--- src/rtl/v60_pkg.sv ---
// Shared definitions for the V60 memory-port arbiter: bus widths, access
// size encodings and the arbiter state type.
package v60_pkg;

  localparam int V60_ADDR_WIDTH = 32;
  localparam int V60_DATA_WIDTH = 32;

  // Access size encodings carried on size_i / mem_size
  localparam logic [1:0] V60_SIZE_BYTE = 2'b00;
  localparam logic [1:0] V60_SIZE_HALF = 2'b01;
  localparam logic [1:0] V60_SIZE_WORD = 2'b10;

  typedef enum logic [0:0] {
    ARB_IDLE = 1'b0,
    ARB_BUSY = 1'b1
  } arb_state_t;

endpackage

--- src/rtl/v60_arb_pick.sv ---
// Combinational winner selection for the V60 bus arbiter.
// Build option V60_ARB_RR_EN: when defined, round-robin search starting at
// 'start'; when undefined, fixed priority with the lowest index winning and
// 'start' ignored.
module v60_arb_pick
  import v60_pkg::*;
#(
  parameter int NUM_REQ = 3
) (
  input  logic [NUM_REQ-1:0] req,
  input  logic [2:0]         start,
  output logic               valid,
  output logic [2:0]         idx
);

  assign valid = |req;

`ifdef V60_ARB_RR_EN
  logic [NUM_REQ-1:0] rot_s;
  logic [2:0]         off_s;
  logic [3:0]         sum_s;

  // Rotate so the search origin sits at bit 0; the doubled copy makes the wrap free
  assign rot_s = NUM_REQ'({req, req} >> start);

  // Lowest set bit of the rotated vector is the distance from the origin
  always_comb begin
    off_s = 3'd0;
    for (int i = NUM_REQ - 1; i >= 0; i--) begin
      off_s = rot_s[i] ? 3'(i) : off_s;
    end
  end

  // Map the distance back to an absolute requester index, modulo NUM_REQ
  always_comb begin
    sum_s = {1'b0, start} + {1'b0, off_s};
    if (sum_s >= 4'(NUM_REQ)) begin
      idx = 3'(sum_s - 4'(NUM_REQ));
    end else begin
      idx = sum_s[2:0];
    end
  end
`else
  logic start_unused_s;
  assign start_unused_s = ^start;

  // Fixed priority: scanning downwards leaves the lowest requesting index
  always_comb begin
    idx = 3'd0;
    for (int i = NUM_REQ - 1; i >= 0; i--) begin
      idx = req[i] ? 3'(i) : idx;
    end
  end
`endif

endmodule

--- src/rtl/v60_bus_arbiter.sv ---
// V60 memory-port arbiter: grants one of NUM_REQ requesters (0=fetch,
// 1=data, 2=DMA), drives the registered memory request, returns
// ready/rdata to the owner and aborts a hung access with err_o after
// TIMEOUT_CYCLES cycles.
// Build option V60_ARB_RR_EN selects round-robin arbitration (default is
// fixed priority, lowest index first).
module v60_bus_arbiter
  import v60_pkg::*;
#(
  parameter int NUM_REQ        = 3,
  parameter int TIMEOUT_CYCLES = 255
) (
  input  logic                               clk,
  input  logic                               rst_n,
  input  logic [NUM_REQ-1:0]                 req_i,
  input  logic [NUM_REQ-1:0]                 wr_i,
  input  logic [2*NUM_REQ-1:0]               size_i,
  input  logic [NUM_REQ*V60_ADDR_WIDTH-1:0]  addr_i,
  input  logic [NUM_REQ*V60_DATA_WIDTH-1:0]  wdata_i,
  output logic [NUM_REQ-1:0]                 ready_o,
  output logic [NUM_REQ-1:0]                 err_o,
  output logic [V60_DATA_WIDTH-1:0]          rdata_o,
  output logic                               mem_req,
  output logic                               mem_wr,
  output logic [1:0]                         mem_size,
  output logic [V60_ADDR_WIDTH-1:0]          mem_addr,
  output logic [V60_DATA_WIDTH-1:0]          mem_wdata,
  input  logic [V60_DATA_WIDTH-1:0]          mem_rdata,
  input  logic                               mem_ready,
  output logic [2:0]                         owner_o,
  output logic                               busy_o
);

  localparam logic [0:0]  ST_IDLE  = 1'(ARB_IDLE);
  localparam logic [0:0]  ST_BUSY  = 1'(ARB_BUSY);
  localparam logic [15:0] TMO_LAST = 16'(TIMEOUT_CYCLES - 1);

  logic [0:0]                state_r;
  logic [0:0]                state_nxt_s;
  logic [15:0]               cnt_r;
  logic [15:0]               cnt_nxt_s;
  logic [2:0]                owner_r;
  logic                      mem_req_r;
  logic                      mem_wr_r;
  logic [1:0]                mem_size_r;
  logic [V60_ADDR_WIDTH-1:0] mem_addr_r;
  logic [V60_DATA_WIDTH-1:0] mem_wdata_r;

  logic                      busy_s;
  logic                      done_s;
  logic                      tmo_s;
  logic                      grant_s;
  logic [NUM_REQ-1:0]        owner_oh_s;
  logic [NUM_REQ-1:0]        pick_req_s;
  logic [2:0]                pick_start_s;
  logic                      pick_valid_s;
  logic [2:0]                pick_idx_s;
  logic                      sel_wr_s;
  logic [1:0]                sel_size_s;
  logic [V60_ADDR_WIDTH-1:0] sel_addr_s;
  logic [V60_DATA_WIDTH-1:0] sel_wdata_s;

  assign busy_s = (state_r == ST_BUSY);
  // A completion beats a timeout that lands in the same cycle
  assign done_s = busy_s & mem_ready;
  assign tmo_s  = busy_s & ~mem_ready & (cnt_r == TMO_LAST);

  // One-hot decode of the current owner
  always_comb begin
    owner_oh_s = '0;
    for (int i = 0; i < NUM_REQ; i++) begin
      owner_oh_s[i] = (owner_r == 3'(i));
    end
  end

  assign ready_o = (done_s | tmo_s) ? owner_oh_s : '0;
  assign err_o   = tmo_s ? owner_oh_s : '0;
  assign rdata_o = (done_s | tmo_s) ? mem_rdata : '0;

  // In BUSY the finishing owner must not win its own back-to-back slot
  assign pick_req_s = busy_s ? (req_i & ~owner_oh_s) : req_i;

`ifdef V60_ARB_RR_EN
  logic [2:0] ptr_r;

  // Round-robin origin: one past the most recent grant
  always_ff @(posedge clk or negedge rst_n) begin
    if (!rst_n) begin
      ptr_r <= 3'd0;
    end else if (grant_s) begin
      ptr_r <= (pick_idx_s == 3'(NUM_REQ - 1)) ? 3'd0 : (pick_idx_s + 3'd1);
    end else begin
      ptr_r <= ptr_r;
    end
  end

  assign pick_start_s = ptr_r;
`else
  assign pick_start_s = 3'd0;
`endif

  v60_arb_pick #(
    .NUM_REQ (NUM_REQ)
  ) u_pick (
    .req   (pick_req_s),
    .start (pick_start_s),
    .valid (pick_valid_s),
    .idx   (pick_idx_s)
  );

  // New grants only happen from IDLE or on a normal completion, never on timeout
  assign grant_s = pick_valid_s & (~busy_s | done_s);

  // Mux the winning requester's transaction fields
  always_comb begin
    sel_wr_s    = 1'b0;
    sel_size_s  = 2'b00;
    sel_addr_s  = '0;
    sel_wdata_s = '0;
    for (int i = 0; i < NUM_REQ; i++) begin
      sel_wr_s    = (pick_idx_s == 3'(i)) ? wr_i[i]                                     : sel_wr_s;
      sel_size_s  = (pick_idx_s == 3'(i)) ? size_i[i*2 +: 2]                            : sel_size_s;
      sel_addr_s  = (pick_idx_s == 3'(i)) ? addr_i[i*V60_ADDR_WIDTH +: V60_ADDR_WIDTH]  : sel_addr_s;
      sel_wdata_s = (pick_idx_s == 3'(i)) ? wdata_i[i*V60_DATA_WIDTH +: V60_DATA_WIDTH] : sel_wdata_s;
    end
  end

  // Next state and timeout counter
  always_comb begin
    state_nxt_s = state_r;
    cnt_nxt_s   = cnt_r;
    case (state_r)
      ST_IDLE: begin
        cnt_nxt_s = 16'd0;
        if (pick_valid_s) begin
          state_nxt_s = ST_BUSY;
        end else begin
          state_nxt_s = ST_IDLE;
        end
      end
      ST_BUSY: begin
        if (mem_ready) begin
          cnt_nxt_s = 16'd0;
          if (pick_valid_s) begin
            state_nxt_s = ST_BUSY;
          end else begin
            state_nxt_s = ST_IDLE;
          end
        end else if (tmo_s) begin
          cnt_nxt_s   = 16'd0;
          state_nxt_s = ST_IDLE;
        end else begin
          cnt_nxt_s   = cnt_r + 16'd1;
          state_nxt_s = ST_BUSY;
        end
      end
      default: begin
        cnt_nxt_s   = 16'd0;
        state_nxt_s = ST_IDLE;
      end
    endcase
  end

  // State, counter, request strobe and latched owner/transaction fields
  always_ff @(posedge clk or negedge rst_n) begin
    if (!rst_n) begin
      state_r     <= ST_IDLE;
      cnt_r       <= 16'd0;
      mem_req_r   <= 1'b0;
      owner_r     <= 3'd0;
      mem_wr_r    <= 1'b0;
      mem_size_r  <= 2'b00;
      mem_addr_r  <= '0;
      mem_wdata_r <= '0;
    end else begin
      state_r   <= state_nxt_s;
      cnt_r     <= cnt_nxt_s;
      mem_req_r <= (state_nxt_s == ST_BUSY);
      if (grant_s) begin
        owner_r     <= pick_idx_s;
        mem_wr_r    <= sel_wr_s;
        mem_size_r  <= sel_size_s;
        mem_addr_r  <= sel_addr_s;
        mem_wdata_r <= sel_wdata_s;
      end else begin
        owner_r     <= owner_r;
        mem_wr_r    <= mem_wr_r;
        mem_size_r  <= mem_size_r;
        mem_addr_r  <= mem_addr_r;
        mem_wdata_r <= mem_wdata_r;
      end
    end
  end

  assign mem_req   = mem_req_r;
  assign mem_wr    = mem_wr_r;
  assign mem_size  = mem_size_r;
  assign mem_addr  = mem_addr_r;
  assign mem_wdata = mem_wdata_r;
  assign owner_o   = owner_r;
  assign busy_o    = busy_s;

endmodule
--- config.mk ---
export PLATFORM = asap7
export DESIGN_NAME = v60_bus_arbiter
export DESIGN_NICKNAME = d
export VERILOG_FILES = /design/src/rtl/v60_pkg.sv /design/src/rtl/v60_arb_pick.sv /design/src/rtl/v60_bus_arbiter.sv
export SDC_FILE = /design/constraint.sdc
export NUM_CORES = 1
export LEC_CHECK = 0
export ABC_AREA = 1
export BUFFER_PORTS_ARGS = -buffer_cell BUFx2_ASAP7_75t_R
export CAP_MARGIN = 40
export CORE_ASPECT_RATIO = 0.5
export CORE_UTILIZATION = 45
export CORNER = TC
export DETAILED_ROUTE_END_ITERATION = 7
export PLACE_DENSITY = 0.75
export SLEW_MARGIN = 25
export SYNTH_ARGS = -nofsm -noshare
export SYNTH_HDL_FRONTEND = slang
export SYNTH_SLANG_ARGS = --single-unit
--- constraint.sdc ---
# times in ps, capacitances in fF
create_clock -name clk -period 495 [get_ports clk]
set_input_delay 24.75 -clock clk [delete_from_list [all_inputs] [get_ports clk]]
set_output_delay 24.75 -clock clk [all_outputs]
set_load 2 [all_outputs]
--- asap7_excerpts/config.mk ---
# Some lines of asap7/config.mk
# A value set with ?= is a default, which the design's own settings replace.
export DONT_USE_CELLS          = *x1p*_ASAP7* *xp*_ASAP7*
export DONT_USE_CELLS          += SDF* ICG*
export PLACE_DENSITY ?= 0.60
export MIN_ROUTING_LAYER       ?= M2
export MIN_CLK_ROUTING_LAYER   ?= M4
export MAX_ROUTING_LAYER       ?= M7
--- asap7_excerpts/tech.lef ---
# Some lines of asap7/lef/asap7_tech_1x_201209.lef
LAYER M1
  TYPE ROUTING ;
  DIRECTION VERTICAL ;
  PITCH 0.036 ;
  WIDTH 0.018 ;
END M1
LAYER M2
  TYPE ROUTING ;
  DIRECTION HORIZONTAL ;
  WIDTH 0.018 ;
  PITCH 0.045 0.036 ;
END M2
LAYER M3
  TYPE ROUTING ;
  DIRECTION VERTICAL ;
  PITCH 0.036 ;
  WIDTH 0.018 ;
END M3
LAYER M4
  TYPE ROUTING ;
  DIRECTION HORIZONTAL ;
  PITCH 0.048 ;
  WIDTH 0.024 ;
END M4
LAYER M5
  TYPE ROUTING ;
  DIRECTION VERTICAL ;
  PITCH 0.048 ;
  WIDTH 0.024 ;
END M5
LAYER M6
  TYPE ROUTING ;
  DIRECTION HORIZONTAL ;
  PITCH 0.064 ;
  WIDTH 0.032 ;
END M6
LAYER M7
  TYPE ROUTING ;
  DIRECTION VERTICAL ;
  PITCH 0.064 ;
  WIDTH 0.032 ;
  TYPE ROUTING ;
  DIRECTION VERTICAL ;
END M7
# Some lines of asap7/lef/asap7sc7p5t_28_R_1x_220121a.lef
SITE asap7sc7p5t
  CLASS CORE ;
  SIZE 0.054 BY 0.270 ;
END asap7sc7p5t
--- asap7_excerpts/setRC.tcl ---
# Some lines of asap7/setRC.tcl
# kohm/um and fF/um, for estimates until the routed wires are extracted.
set_layer_rc -layer M2 -resistance 4.62311E-02 -capacitance 1.84542E-01
set_layer_rc -layer M3 -resistance 3.63251E-02 -capacitance 1.53955E-01
set_layer_rc -layer M4 -resistance 2.03083E-02 -capacitance 1.89434E-01
set_layer_rc -layer M5 -resistance 1.93005E-02 -capacitance 1.71593E-01
set_layer_rc -layer M6 -resistance 1.18619E-02 -capacitance 1.76146E-01
set_layer_rc -layer M7 -resistance 1.25311E-02 -capacitance 1.47030E-01
set_wire_rc -signal -resistance 3.23151E-02 -capacitance 1.73323E-01
set_wire_rc -clock -resistance 5.13971E-02 -capacitance 1.44549E-01
--- asap7_excerpts/cells.lib ---
/* Parts of the Liberty data used for synthesis and timing (excerpt, values as in the source).
   Cells: for some kinds of gate, the type with the most instances after synthesis (run 1). Some
   cells of the worst setup path after synthesis (run 1) are included. Some of that path's arcs have
   their delay table, in full. Where several tables fit an arc's edges, the slowest sets its delay;
   tables that set no delay on this path are left out. All files have the units and conditions of
   the first. Everything else is left out. */
/* asap7/lib/NLDM/asap7sc7p5t_AO_RVT_TT_nldm_211120.lib.gz */
library (asap7sc7p5t_AO_RVT_TT_nldm_211120) {
  delay_model : table_lookup;
  capacitive_load_unit (1,ff);
  leakage_power_unit : "1pW";
  time_unit : "1ps";
  voltage_unit : "1V";
  nom_temperature : 25;
  nom_voltage : 0.7;
  operating_conditions (PVT_0P7V_25C) {
    process : 1;
    temperature : 25;
    voltage : 0.7;
  }
  lu_table_template (delay_template_7x7_x1) {
    variable_1 : input_net_transition;
    variable_2 : total_output_net_capacitance;
  }
  cell (AOI21x1_ASAP7_75t_R) {
    area : 0.11664;
    pin (Y) {
      direction : output;
      function : "(!A1 * !B) + (!A2 * !B)";
      timing () {
        related_pin : "B";
        timing_sense : negative_unate;
        timing_type : combinational;
        when : "(A1 * !A2)";
        cell_rise (delay_template_7x7_x1) {
          index_1 ("5, 10, 20, 40, 80, 160, 320");
          index_2 ("0.36, 0.72, 1.44, 2.88, 5.76, 11.52, 23.04");
          values ( \
            "8.80199, 10.2761, 13.1697, 18.8431, 30.0584, 52.3643, 96.8933", \
            "10.3047, 11.7541, 14.7002, 20.4118, 31.6265, 53.9589, 98.4339", \
            "13.0771, 14.8806, 17.9231, 23.5692, 34.8207, 57.2122, 101.641", \
            "16.8376, 19.17, 23.2923, 30.0869, 41.5055, 63.7484, 108.211", \
            "21.7051, 24.8988, 30.3837, 39.5375, 54.1464, 77.5279, 121.396", \
            "28.1571, 32.4026, 39.7459, 52.1511, 71.3536, 102.296, 149.052", \
            "36.7224, 42.3474, 52.0501, 68.4358, 94.4841, 135.466, 197.9" \
          );
        }
      }
    }
    pin (A1) {
      direction : input;
      capacitance : 1.11252;
    }
    pin (A2) {
      direction : input;
      capacitance : 0.963289;
    }
    pin (B) {
      direction : input;
      capacitance : 1.13437;
    }
  }
}
/* asap7/lib/NLDM/asap7sc7p5t_INVBUF_RVT_TT_nldm_220122.lib.gz */
library (asap7sc7p5t_INVBUF_RVT_TT_nldm_211120) {
  lu_table_template (delay_template_7x7_x1) {
    variable_1 : input_net_transition;
    variable_2 : total_output_net_capacitance;
  }
  cell (INVx1_ASAP7_75t_R) {
    area : 0.04374;
    leakage_power () {
      value : 51.1588;
    }
    pin (Y) {
      direction : output;
      function : "!A";
    }
    pin (A) {
      direction : input;
      capacitance : 0.619928;
    }
  }
  cell (INVx2_ASAP7_75t_R) {
    area : 0.05832;
    pin (Y) {
      direction : output;
      function : "!A";
      timing () {
        related_pin : "A";
        timing_sense : negative_unate;
        timing_type : combinational;
        cell_rise (delay_template_7x7_x1) {
          index_1 ("5, 10, 20, 40, 80, 160, 320");
          index_2 ("1.44, 2.88, 5.76, 11.52, 23.04, 46.08, 92.16");
          values ( \
            "6.49347, 9.41474, 15.2047, 26.5584, 49.3146, 94.8683, 185.85", \
            "8.27935, 11.1874, 16.9408, 28.3718, 51.0889, 96.5722, 187.521", \
            "11.0707, 14.8192, 20.7805, 32.1129, 54.7735, 100.292, 191.147", \
            "14.8689, 20.0835, 27.8112, 39.6002, 62.1793, 107.58, 198.812", \
            "20.0249, 27.2426, 38.1003, 53.869, 77.4781, 122.866, 213.88", \
            "27.0267, 36.9854, 52.263, 74.0819, 105.708, 153.744, 243.782", \
            "36.7686, 50.5268, 71.2707, 101.886, 145.512, 209.626, 305.512" \
          );
        }
      }
    }
    pin (A) {
      direction : input;
      capacitance : 1.19281;
    }
  }
}
/* asap7/lib/NLDM/asap7sc7p5t_SIMPLE_RVT_TT_nldm_211120.lib.gz */
library (asap7sc7p5t_SIMPLE_RVT_TT_nldm_211120) {
  cell (NAND2x1_ASAP7_75t_R) {
    area : 0.08748;
    leakage_power () {
      value : 91.2355;
    }
    pin (Y) {
      direction : output;
      function : "(!A) + (!B)";
    }
    pin (A) {
      direction : input;
      capacitance : 0.990183;
    }
    pin (B) {
      direction : input;
      capacitance : 0.990331;
    }
  }
  cell (NOR2x1_ASAP7_75t_R) {
    area : 0.08748;
    leakage_power () {
      value : 82.0628;
    }
    pin (Y) {
      direction : output;
      function : "(!A * !B)";
    }
    pin (A) {
      direction : input;
      capacitance : 1.00136;
    }
    pin (B) {
      direction : input;
      capacitance : 1.01718;
    }
  }
}
=== After elaboration in Yosys (flattened, before gate mapping) ===
Cells that the tools add are included.

* Bitwise gates (word level): 10
* Mux-type cells: 26
* Add/sub/neg operators: 1
* Equality and inequality tests: 5
* Reductions and logical operators: 3

{| class="wikitable"
|+ Operators with widths
! cell !! count
|-
| $mux W32 || 7
|-
| $mux W16 || 2
|-
| $pmux W16 S2 || 1
|-
| $add A16 B1 Y16 const B || 1
|-
| $eq A16 B8 Y1 const B || 1
|-
| $mux W3 || 5
|-
| $mux W2 || 4
|-
| $eq A3 B1 Y1 const B || 2
|-
| $eq A3 B2 Y1 const B || 2
|-
| $logic_not A3 Y1 || 2
|-
| $mux W1 || 6
|-
| $and A1 B1 Y1 || 4
|-
| $and A3 B3 Y3 || 1
|-
| $not A3 Y3 || 1
|-
| $reduce_or A3 Y1 || 1
|-
| $not A1 Y1 || 2
|-
| $or A1 B1 Y1 || 2
|-
| $pmux W1 S2 || 1
|}

* Logic and storage cells: 52
* Bits of input ports: 239
* Output and inout bits: 110
* Bits in registers: 87

=== Longest topological paths before layout ===
Gate-level depths: netlist (run 1).

* Word-level depth: 11
* Depth in mapped cells: 10
* Depth with buffers taken out: 8

=== Modules after synthesis ===
A second synthesis (run 1) with hierarchy kept.

* Cell total of the unflattened synthesis: 897
* Area, all modules: 102.964 um^2

{| class="wikitable"
|+ By module, submodules not included
! module !! cells each !! seq. area each (um^2) !! area an instance (um^2) !! instances
|-
| v60_bus_arbiter || 889 || 32.980 || 102.191 || 1
|-
| v60_arb_pick || 8 || 0.000 || 0.773 || 1
|}

=== Worst setup path before layout (run 1) ===
OpenSTA, ideal clock, no wires.

* Path type: reg2reg
* Start point: register owner_r[1] (netlist: owner_o[1])
* End point: register mem_addr_r[22] (netlist: mem_addr[22])
* Setup time: 23.6 ps
* Slack: 146.0 ps
* Cell stages (with the launch flop): 10
* Data arrival time: 325.4 ps
* Required time: 471.4 ps
* Clock period less this slack: 349.0 ps
* Path buffers: 2
* Cells stage by stage: DFFASRHQNx1 > INVx2 > NOR2x1 > AOI21x1 > NOR2x1 > AOI21x1 > BUFx3 > BUFx3 > NOR2x1 > AOI21x1

* Longest elaborated chain between the ends: 11
* Elaborated cells between the ends (all ways): 17
* Those cells by class: 4 x eq/ne; 7 x mux; 3 x bitwise; 3 x reduce/logical

{| class="wikitable"
|+ Ends and longest elaborated chain
! element !! line !! source
|-
| start: declaration || v60_bus_arbiter.sv:42 || <nowiki>logic [2:0] owner_r;</nowiki>
|-
| start signal: assignment || v60_bus_arbiter.sv:180 || <nowiki>owner_r <= pick_idx_s;</nowiki>
|-
| start signal: assignment || v60_bus_arbiter.sv:186 || <nowiki>owner_r <= owner_r;</nowiki>
|-
| $eq A3 B2 Y1 || v60_bus_arbiter.sv:72 || <nowiki>owner_oh_s[i] = (owner_r == 3'(i));</nowiki>
|-
| $not A3 Y3 (*) || v60_bus_arbiter.sv:81 || <nowiki>assign pick_req_s = busy_s ? (req_i & ~owner_oh_s) : req_i;</nowiki>
|-
| $and A3 B3 Y3 (*) || v60_bus_arbiter.sv:81 ||
|-
| $mux W3 (*) || v60_bus_arbiter.sv:81 ||
|-
| $mux W2 || v60_arb_pick.sv:51 || <nowiki>idx = req[i] ? 3'(i) : idx;</nowiki>
|-
| $mux W3 (2 in a row) || v60_arb_pick.sv:51 ||
|-
| $logic_not A3 Y1 || v60_bus_arbiter.sv:123 || <nowiki>sel_addr_s = (pick_idx_s == 3'(i)) ? addr_i[i*V60_ADDR_WIDTH +: V60_ADDR_WIDTH] : sel_addr_s;</nowiki>
|-
| $mux W32 (3 in a row) || v60_bus_arbiter.sv:123 ||
|-
| end signal: assignment || v60_bus_arbiter.sv:183 || <nowiki>mem_addr_r <= sel_addr_s;</nowiki>
|-
| end signal: assignment || v60_bus_arbiter.sv:189 || <nowiki>mem_addr_r <= mem_addr_r;</nowiki>
|-
| end: declaration || v60_bus_arbiter.sv:46 || <nowiki>logic [V60_ADDR_WIDTH-1:0] mem_addr_r;</nowiki>
|}

Every way passes the cells marked *; elsewhere a longest branch is shown, timed or not.
A chain may end at the register's enable or synchronous reset.

=== Worst setup path after layout (run 1) ===
* Start point: register owner_r[1] (netlist: owner_o[1])
* End point: register mem_wdata_r[19] (netlist: mem_wdata[19])

* Longest elaborated chain between the ends: 11
* Elaborated cells between the ends (all ways): 17
* Those cells by class: 4 x eq/ne; 7 x mux; 3 x bitwise; 3 x reduce/logical

{| class="wikitable"
|+ Ends and longest elaborated chain
! element !! line !! source
|-
| $eq A3 B2 Y1 || v60_bus_arbiter.sv:72 ||
|-
| $not A3 Y3 (*) || v60_bus_arbiter.sv:81 ||
|-
| $and A3 B3 Y3 (*) || v60_bus_arbiter.sv:81 ||
|-
| $mux W3 (*) || v60_bus_arbiter.sv:81 ||
|-
| $mux W2 || v60_arb_pick.sv:51 ||
|-
| $mux W3 (2 in a row) || v60_arb_pick.sv:51 ||
|-
| $logic_not A3 Y1 || v60_bus_arbiter.sv:124 || <nowiki>sel_wdata_s = (pick_idx_s == 3'(i)) ? wdata_i[i*V60_DATA_WIDTH +: V60_DATA_WIDTH] : sel_wdata_s;</nowiki>
|-
| $mux W32 (3 in a row) || v60_bus_arbiter.sv:124 ||
|-
| end signal: assignment || v60_bus_arbiter.sv:184 || <nowiki>mem_wdata_r <= sel_wdata_s;</nowiki>
|-
| end signal: assignment || v60_bus_arbiter.sv:190 || <nowiki>mem_wdata_r <= mem_wdata_r;</nowiki>
|-
| end: declaration || v60_bus_arbiter.sv:47 || <nowiki>logic [V60_DATA_WIDTH-1:0] mem_wdata_r;</nowiki>
|}

Marks and branches as above.

=== Cells and area after synthesis (run 1), for the excerpt's cell types ===
{| class="wikitable"
|+ Instances and area
! cell type !! count !! total area (um^2)
|-
| INVx1 || 179 || 7.829
|-
| NOR2x1 || 160 || 13.997
|-
| NAND2x1 || 148 || 12.947
|-
| AOI21x1 || 104 || 12.131
|-
| INVx2 || 4 || 0.233
|-
| types not in the excerpt (19) || 331 || 60.113
|-
| all cells || 926 || 107.250
|}

=== Slew, load and delay along the worst setup path after synthesis (run 1) ===
OpenSTA, ideal clock, no wires.

* Path type: reg2reg
* Launch clock arrival: 0.0 ps

{| class="wikitable"
|+ Arc by arc
! cell type !! arc !! edge in and out !! slew at the input (ps) !! load capacitance (fF) !! arc delay (ps) !! output arrival (ps)
|-
| DFFASRHQNx1 || CLK -> QN || rise -> fall || 0.0 || 4.66 || 73.8 || 73.8
|-
| INVx2 || A -> Y || fall -> rise || 49.5 || 3.57 || 23.8 || 97.6
|-
| NOR2x1 || B -> Y || rise -> fall || 27.6 || 0.96 || 14.3 || 111.9
|-
| AOI21x1 || A2 -> Y || fall -> rise || 21.7 || 8.47 || 44.9 || 156.8
|-
| NOR2x1 || B -> Y || rise -> fall || 78.8 || 1.95 || 29.0 || 185.8
|-
| AOI21x1 || A2 -> Y || fall -> rise || 31.8 || 4.49 || 32.1 || 218.0
|-
| BUFx3 || A -> Y || rise -> rise || 49.7 || 9.78 || 39.6 || 257.5
|-
| BUFx3 || A -> Y || rise -> rise || 33.3 || 10.87 || 37.5 || 295.0
|-
| NOR2x1 || B -> Y || rise -> fall || 36.0 || 1.13 || 16.9 || 311.9
|-
| AOI21x1 || B -> Y || fall -> rise || 17.9 || 0.56 || 13.5 || 325.4
|}

* Data arrival time: 325.4 ps
* Required time: 471.4 ps
* Slack: 146.0 ps

==> metrics.txt, run 1 <==
most frequent cell after synthesis INVx1; dpl hpwl 2170 µm; CP Max Fanout 69; GP Congestion 0.586; most common flop cell mapped by yosys DFFASRHQNx1; Initial Util 45.6%; DR WL/cell 1.93 µm; CTS max path bufs 2; Antenna diodes 0; Synth top area share 30.4%; Max Slew Vio Count 0; syn_area_per_cell 0.116 µm²; asr flop ratio synth 100%; Worst Tran Pin Value 233 ps; DIE AREA 308 µm²; xor/xnor share of the synthesized area 1.20%; worst vdd ir 0.00584 V; Worst Setup End Kind register; number of global-route vias before repair 9183; worst path required time 530 ps; Port Buffers 347; largest net degree at the start of global routing 70; via count 9056; Post-Syn Area 107 µm²; adder-cell share of the synthesized area 0%; Core ar. 235 µm²; Tcrit/Tclk final 83.7%; Crit Path Class register to register; # Max-Cap Violations 0; PostCTS Resize Cnt 0; Util after Layout 59.5%; synthesis warning total 1; minimum clock period after layout 414 ps; Post-CTS Setup Bufs 0; cells after synthesis 926; Arr. time, crit path 450 ps; I/O pin cnt 349; clk_skew 3.46 ps; total power 1400 µW; RSZ-0062 raised after global routing false; outcome complete, no violations; CTS Buf Count 9; H-tree depth 3; FP Rows 40; Pre-antenna DRT Iters 3; total global routing track utilization 10.9%; pre-CTS WS 98.8 ps; # nets final 1580; Final WS setup 80.5 ps; Via density 6.36; GRT overflow 0; Slew Limit Headroom 27.1%; Final Hold Fails 0; DRT iter0 DRCs 160; clock sink count 86; final setup fails 0; Setup TNS Final 0 ps; Die Ht 12.9 µm; CTS tree built; M3 wire length 1350 µm; f_max 2410 MHz; die width 23.8 µm; fillers 1313; Reg clk slew, reported paths 18 ps; Root Driver BUFx8; compound-gate portion of the synthesized area 18.8%; DRC Markers 0; commonest cells in the netlist 179 x INVx1, 160 x NOR2x1, 148 x NAND2x1; Setup crit start kind register; Layout area overhead 30.4%; first-pass GRT wire length 4340 µm; register bit total from synthesis 86; worst min-delay path category input port to register; M4 wire length 296 µm; wl on M2 875 µm; main combinational cell family by area after synthesis simple AND/OR/NAND/NOR gates; sequential share of the synthesized area 30.4%; area leader, netlist DFFASRHQNx1; synth top area cells DFFASRHQNx1 30%, NOR2x1 13%, NAND2x1 12%; final wirelength 2750 µm; pwr dens 9980 nW/µm²; Leakage 0.0930 µW; post-synth cell types 24; simple-gate area share of the yosys netlist 37.9%; layout cell share with drive strength beyond 1 30.6%; worst-skew pair later-pin latency 55 ps; Antenna Nets Post-Route 0
path summary, 6_finish.rpt:
kind | cells past startpoint | startpoint | slack (ps) | endpoint
max | 8 | owner_o[1] | 81 | mem_wdata[19]
min | 4 | wdata_i[92] | 8 | mem_wdata[28]
max reg2reg | 8 | owner_o[1] | 81 | mem_wdata[19]
min reg2reg | 3 | mem_addr[30] | 70 | mem_addr[30]
max in group asynchronous | 4 | rst_n | 436 | mem_addr[23]
min in group asynchronous | 4 | rst_n | 16 | mem_wdata[7]
kinds of logic (layout without fill, tap and decap cells):
family | after synthesis | after routing
and+or+nand+nor | 400 | 400
buffers and inverters | 241 | 575
AOI/OAI and AO/OA | 189 | 189
DFF | 86 | 86
xor gates and xnor gates | 8 | 8
other | 2 | 87
worst max-delay path: stages (launching register included):
cell	delay [ps]
DFFASRHQNx1	81
INVx2	21
NOR2x1	15
AOI21x1	48
NOR2x1	33
AOI21x1	28
BUFx6f	52
NOR2x1	37
AOI21x1	20
layout by cell type, fill, tap and decap left out, drive strengths merged:
master,synthesis,routed
AND2,6,6
AND5,1,1
BUF,58,387
NAND2,148,148
XNOR2,2,2
OR3,2,2
AND4,2,2
TIEHI,1,86
NAND3,7,7
OAI21,20,20
DFFASRHQN,86,86
TIELO,1,1
NOR2,161,161
AOI21,104,104
NOR3,69,69
AO21,64,64
OR4,1,1
XOR2,6,6
AND3,3,3
INV,183,188
OA22,1,1
layer usage:
| layer | share of wire, % | vias to the layer above | track usage, % |
|---|---|---|---|
| M2 | 32 | 4626 | 21.6 |
| M4 | 11 | 257 | 3.57 |
| M5 | 8.0 | 0 | 4.70 |
| M3 | 49 | 613 | 23.6 |
| M7 | 0 | - | 0 |
| M6 | 0 | 0 | 0 |
| M1 | - | 3560 | - |
flip-flops by register name (all words and copies together), names as in the netlist:
register	cells
mem_wdata	32
mem_addr	32
mem_wr	1
mem_size	2
owner_o	2
mem_req	1
cnt_r	16
cell type report:
type	count	area, µm²	share of cell area, %
multi-input combinational	597	62.2	44.4
sequential	86	32.6	23.3
timing repair buffer	377	28.7	20.5
inverter	183	8.08	5.78
tie	87	3.81	2.72
tap	80	2.33	1.67
clock buffer	10	1.78	1.27
clock inverter	5	0.408	0.292
per-stage QoR:
stage	instances	hold WS, ps	cell area (µm²)
6_report	1425	8.44	140
5_1_grt	1425	6.08	140
4_1_cts	1425	5.54	140
3_5_place_dp	1402	31.0	137
3_3_place_gp	1400	51.2	136
2_1_floorplan	1011	3.59	111
power breakdown:
group / leakage (µW) / total [µW] / switching (µW) / internal, µW
clock: 0.00292 / 151 / 76.3 / 75.0
sequential: 0.0151 / 356 / 31.2 / 324
combinational: 0.0750 / 889 / 566 / 323
what timing repair did:
action,4_1_cts,5_1_grt
endpoints found under the hold margin,20,0
hold buffers,8,0
setup endpoints to repair,0,0
Note: power is estimated with default switching activity, not from simulation.
==> run 2, diff against run 1 <==
Settings changed: PLACE_DENSITY 0.75 to 0.78.
Clock period 495 ps to 370 ps, I/O delays scaled along.
==> run 2 against run 1 <==
Sequential power grew 33%. The flow now finishes with violations (setup timing). Hold slack got worse by 7.0 ps. Critical path depth did not move. Via count rose by 0.27%. Sequential share of layout area decreased by 0.24 points. Clock-buffer cell count grew 2. Flip-flop and latch count unchanged. Final cell count rose by 0.49%. Highest routed layer unchanged. First-iteration DRC count fell by 43%. Core utilization grew 0.63 points. Cell area up 1.1%.
==> metrics.txt, run 2 (synthesis results as in run 1) <==
# Max-Cap Violations 0 (unchanged); clock sink count 86 (unchanged); worst vdd ir 0.0121 V (was 0.00584 V); outcome complete, but fails checks (was complete, no violations); Arr. time, crit path 420 ps (was 450 ps); Switching Share 47.8% (was 48.2%); worst path required time 419 ps (was 530 ps); Final Hold Fails 0 (unchanged); most common cell after layout, fill and taps aside BUFx2 (unchanged); CP top delay family simple AND/OR/NAND/NOR gates (was compound AO/OA/AOI/OAI gates); # nets final 1586 (was 1580); R2R cell count 8 (unchanged); internal power 994 µW (was 723 µW); Crit Path Class register to register (unchanged); Die Ht 12.9 µm (unchanged); Worst Tran Pin Value 229 ps (was 233 ps); Port Buffers 347 (unchanged); GP Congestion 0.569 (was 0.586); FP Rows 40 (unchanged); hold wc startpoint addr_i[90] (was wdata_i[92]); Max stage delay cell, worst path DFFASRHQNx1 (unchanged); worst path cell trace INVx2 > NOR2x1 > INVx1 > OAI21x1 > BUFx8 > NOR3x1 > NOR2x1 > AOI21x1 (was INVx2 > NOR2x1 > AOI21x1 > NOR2x1 > AOI21x1 > BUFx6f > NOR2x1 > AOI21x1); DR WL/cell 1.92 µm (was 1.93 µm); WHS Path Cells 4 (unchanged); multi-input logic area 62.7 µm² (was 62.2 µm²); Leakage 0.0949 µW (was 0.0930 µW); Layout area overhead 31.8% (was 30.4%); total global routing track utilization 10.8% (was 10.9%); CTS Buf Count 9 (unchanged); Max Slew Vio Count 0 (unchanged); pwr dens 13500 nW/µm² (was 9980 nW/µm²); minimum clock period after layout 371 ps (was 414 ps); RSZ-0062 raised after global routing true (was false); Comb pwr share 63.7% (about the same); f_max 2700 MHz (was 2410 MHz); Placed Cells incl. Taps 1401 (was 1402); Antenna Nets Post-Route 0 (unchanged); Reg clk slew, reported paths 19 ps (was 18 ps); Worst Setup End Kind register (unchanged); Root Driver BUFx8 (unchanged); reg-to-reg slack, setup -0.6 ps (was 81 ps); CTS max path bufs 2 (unchanged); clk_skew 2.91 ps (was 3.46 ps); worst-skew pair later-pin latency 54 ps (was 55 ps); DRC Markers 0 (unchanged); Util after Layout 60.1% (was 59.5%); Via density 6.34 (was 6.36); non-filler cells, final 1432 (was 1425); max incr delay on CP 77 ps (was 81 ps); Pre-antenna DRT Iters 4 (was 3); I/O pin cnt 349 (unchanged); largest net degree at the start of global routing 84 (was 70); via count 9080 (was 9056); die width 23.8 µm (unchanged); final setup fails 2 (was 0); Worst Hold End mem_addr[26] (was mem_wdata[28]); FF+latch area 32.6 µm² (unchanged); RR Endpoint mem_wdata[18] (was mem_wdata[19]); H-tree depth 3 (unchanged); Slew Limit Headroom 28.4% (was 27.1%); Tcrit/Tclk final 100% (was 83.7%); Core ar. 235 µm² (unchanged); CTS tree built (unchanged); layout cell share with drive strength beyond 1 31.3% (was 30.6%); Reg power frac 25.0% (was 25.5%); dpl hpwl 2190 µm (was 2170 µm); worst min-delay path category input port to register (unchanged); DIE AREA 308 µm² (unchanged); pre-CTS WS 20.8 ps (was 98.8 ps); CP Max Fanout 63 (was 69); fillers 1281 (was 1313); final wirelength 2750 µm (about the same); GRT overflow 0 (unchanged); switching pwr 908 µW (was 673 µW); most used cell, CP NOR2x1; Clk network pwr share 11.3% (was 10.8%); Antenna diodes 0 (unchanged); worst path bufs/invs 3 (was 2); most frequent cells in the layout 358 x BUFx2, 179 x INVx1, 160 x NOR2x1, 148 x NAND2x1, 104 x AOI21x1 (was 354 x BUFx2, 179 x INVx1, 160 x NOR2x1, 148 x NAND2x1, 104 x AOI21x1); DRT iter0 DRCs 91 (was 160); launching point of the worst reg2reg path owner_o[0] (was owner_o[1]); Setup crit start kind register (unchanged); failing checks setup timing; Final WS setup -0.558 ps (was 80.5 ps); first-pass GRT wire length 4300 µm (was 4340 µm); Initial Util 45.6% (unchanged); number of global-route vias before repair 9294 (was 9183)
-- run 2: worst max path at each step --
stage                     startpoint             to  cells past startpoint
after floorplan           owner_o[1]   mem_addr[22]                      9
after global placement    owner_o[0]    mem_addr[2]                      8
after detailed placement  owner_o[1]  mem_wdata[19]                      8
after CTS                    mem_req       err_o[0]                      6
after global routing      owner_o[0]  mem_wdata[17]                      8
final                     owner_o[0]  mem_wdata[18]                      8
-- run 2: through the flow --
step                TNS [ps]  power, µW  cell area (µm²)  hold WS [ps]
CTS                        0       1900              140        0.0786
finish                -0.821       1900              141          1.47
floorplan                  0       1370              111         -2.66
detailed placement         0       1680              137          11.8
global placement           0       1660              137          11.5
global route           -7.90       1980              141        0.0705
-- run 2: what timing repair did --
| action | CTS | global route |
|---|---|---|
| hold endpoints to repair | 8 | 1 |
| setup buffers | 0 | 4 |
| hold buffers | 10 | 1 |
| setup endpoints to repair | 0 | 62 |
| resized for setup | 0 | 5 |
-- run 2: layout make-up --
cell class	count	area share [%]
inverter	183	5.72
timing repair buffer	383	20.8
tap	80	1.65
clock inverter	4	0.237
tie	87	2.69
multi-input combinational	597	44.4
clock buffer	12	1.45
sequential	86	23.1
-- run 2: per-layer routing --
layer	track usage, %	up-vias	wire length (µm)
M1	-	3571	-
M2	21.3	4613	846
M3	23.0	647	1350
M4	3.49	249	323
M6	0	0	0
M7	0	-	0
M5	4.77	0	228
-- run 2: worst reg2reg max path, stage by stage, from the launching register on --
cell and delay (ps):
DFFASRHQNx1 77, INVx2 20, NOR2x1 13, INVx1 19, OAI21x1 30, BUFx8 51
NOR3x1 121, NOR2x1 21, AOI21x1 14
-- run 2: power by group through the flow --
| stage | Clock, µW | Sequential (µW) | Combinational, µW |
|---|---|---|---|
| detailed placement | 0 | 484 | 1200 |
| global placement | 0 | 482 | 1180 |
| global route | 225 | 481 | 1270 |
| floorplan | 0 | 476 | 898 |
| CTS | 217 | 477 | 1200 |
| finish | 215 | 475 | 1210 |
==> run 3, diff against run 2 <==
Settings changed: CORE_UTILIZATION 45 to 46, PLACE_DENSITY 0.78 to 0.8.
==> run 3 against run 2 <==
The run ends with hold timing unresolved. Die area decreased by 1.9%. Combinational power about the same. Hold slack got worse by 4.6 ps. Final cell count is 0.35% higher. Via count up 0.94%. Clock power down 3%. Cell area increased by 0.37%.
==> metrics.txt, run 3 (synthesis results as in run 1) <==
FP Rows 39 (was 40); DIE AREA 302 µm² (was 308 µm²); area post-placement 139 µm² (was 137 µm²); CTS max path bufs 2 (unchanged); Worst Setup End Kind register (unchanged); RSZ-0062 raised after global routing false (was true); Worst Tran Pin Value 198 ps (was 229 ps); worst vdd ir 0.00805 V (was 0.0121 V); Port Buffers 347 (unchanged); Pre-antenna DRT Iters 4 (unchanged); DRT iter0 DRCs 150 (was 91); Setup crit start kind register (unchanged); worst-skew pair later-pin latency 55 ps (was 54 ps); CTS Buf Count 9 (unchanged); first-pass GRT wire length 4320 µm (was 4300 µm); pwr dens 13400 nW/µm² (was 13500 nW/µm²); outcome complete, but fails checks (unchanged); Initial Util 47.3% (was 45.6%); Root Driver BUFx8 (unchanged); CP Max Fanout 62 (was 63); worst path required time 419 ps (about the same); Antenna diodes 0 (unchanged); pre-CTS WS 29.5 ps (was 20.8 ps); Leakage 0.0963 µW (was 0.0949 µW); final setup fails 0 (was 2); most common cell after layout, fill and taps aside BUFx2 (unchanged); clk_skew 3.49 ps (was 2.91 ps); Via density 6.38 (was 6.34); Crit Path Class register to register (unchanged); Final Hold Fails 5 (was 0); DR WL/cell 1.88 µm (was 1.92 µm); layout cell share with drive strength beyond 1 31.4% (was 31.3%); number of global-route vias before repair 9208 (was 9294); Slew Limit Headroom 38.2% (was 28.4%); I/O pin cnt 349 (unchanged); Final WS setup 10.9 ps (was -0.558 ps); DRC Markers 0 (unchanged); Layout area overhead 32.3% (was 31.8%); Max Slew Vio Count 0 (unchanged); most frequent cells in the layout 359 x BUFx2, 179 x INVx1, 159 x NOR2x1, 148 x NAND2x1, 104 x AOI21x1 (was 358 x BUFx2, 179 x INVx1, 160 x NOR2x1, 148 x NAND2x1, 104 x AOI21x1); GRT overflow 0 (unchanged); Setup TNS Final 0 ps (was -0.821 ps); H-tree depth 3 (unchanged); worst min-delay path category input port to async pin (was input port to register); cell area after layout 142 µm² (was 141 µm²); Antenna Nets Post-Route 0 (unchanged); total global routing track utilization 10.9% (was 10.8%); f_max 2780 MHz (was 2700 MHz); CTS tree built (unchanged); via count 9165 (was 9080); non-filler cells, final 1437 (was 1432); Util after Layout 62.5% (was 60.1%); die width 23.6 µm (was 23.8 µm); Tcrit/Tclk final 97.0% (was 100%); # nets final 1593 (was 1586); Arr. time, crit path 408 ps (was 420 ps); Placed Cells incl. Taps 1408 (was 1401); Die Ht 12.8 µm (was 12.9 µm); clock sink count 86 (unchanged); Min Hold Slack -3.15 ps (was 1.47 ps); Reg clk slew, reported paths 19 ps (about the same); minimum clock period after layout 359 ps (was 371 ps); failing checks hold timing (was setup timing); # Max-Cap Violations 0 (unchanged); dpl hpwl 2180 µm (was 2190 µm); Core ar. 227 µm² (was 235 µm²); final wirelength 2700 µm (was 2750 µm); GP Congestion 0.587 (was 0.569); largest net degree at the start of global routing 63 (was 84)
run 3: cell count changes in the layout (fill, tap and decap cells not counted), moves of 2 or more:
cell    before  now
BUFx6f      10   15
NOR3x1      65   69
NOR3x2       4    0
BUFx10       3    1
INVx4        1    3
run 3: per-layer routing:
metal,GRT usage (%),vias up,routed length (µm)
M1,-,3587,-
M2,22.1,4693,881
M3,22.7,628,1280
M4,3.38,257,293
M5,5.31,0,238
M6,0,0,0
M7,0,-,0
run 3: through the flow:
step	hold WS, ps	power [µW]
detailed placement	45.2	1700
global placement	44.7	1690
floorplan	-2.66	1370
finish	-3.15	1910
global route	-1.95	1990
CTS	0.0299	1920
run 3: critical path: stages (launching register included):
cell	delay [ps]
DFFASRHQNx1	82
NAND2x1	39
OAI21x1	23
NAND2x1	36
BUFx24	39
NOR3x1	38
NOR2x1	20
AOI21x1	13
run 3: timing repair:
action,CTS,global route
resized for setup,0,1
hold endpoints to repair,54,4
hold buffers,9,4
setup buffers,0,0
setup endpoints to repair,0,1
run 3: final cells by class:
class                           count  area, µm²
Multi-Input combinational cell    597       62.2
Timing Repair Buffer              390       30.6
Inverter                          183       8.08
Clock buffer                       10       1.75
Sequential cell                    86       32.6
Tie cell                           87       3.81
Tap cell                           78       2.27
Fill cell                        1229       85.0
Clock inverter                      6      0.554
run 3: worst paths after layout:
path	startpoint	end	slack [ps]	depth (start not counted)
worst max-delay path	owner_o[0]	mem_wdata[18]	11	7
worst min-delay path	rst_n	mem_addr[28]	-3	2
worst max register to register	owner_o[0]	mem_wdata[18]	11	7
worst min register to register	mem_wdata[13]	mem_wdata[13]	69	3
max in group asynchronous	rst_n	mem_wdata[20]	264	3
min in group clk	addr_i[0]	mem_addr[0]	2	4
run 3: where the power goes:
| group | internal, µW | switching [µW] |
|---|---|---|
| Clock | 101 | 109 |
| Sequential | 434 | 40.5 |
| Combinational | 462 | 761 |
| Total | 996 | 910 |
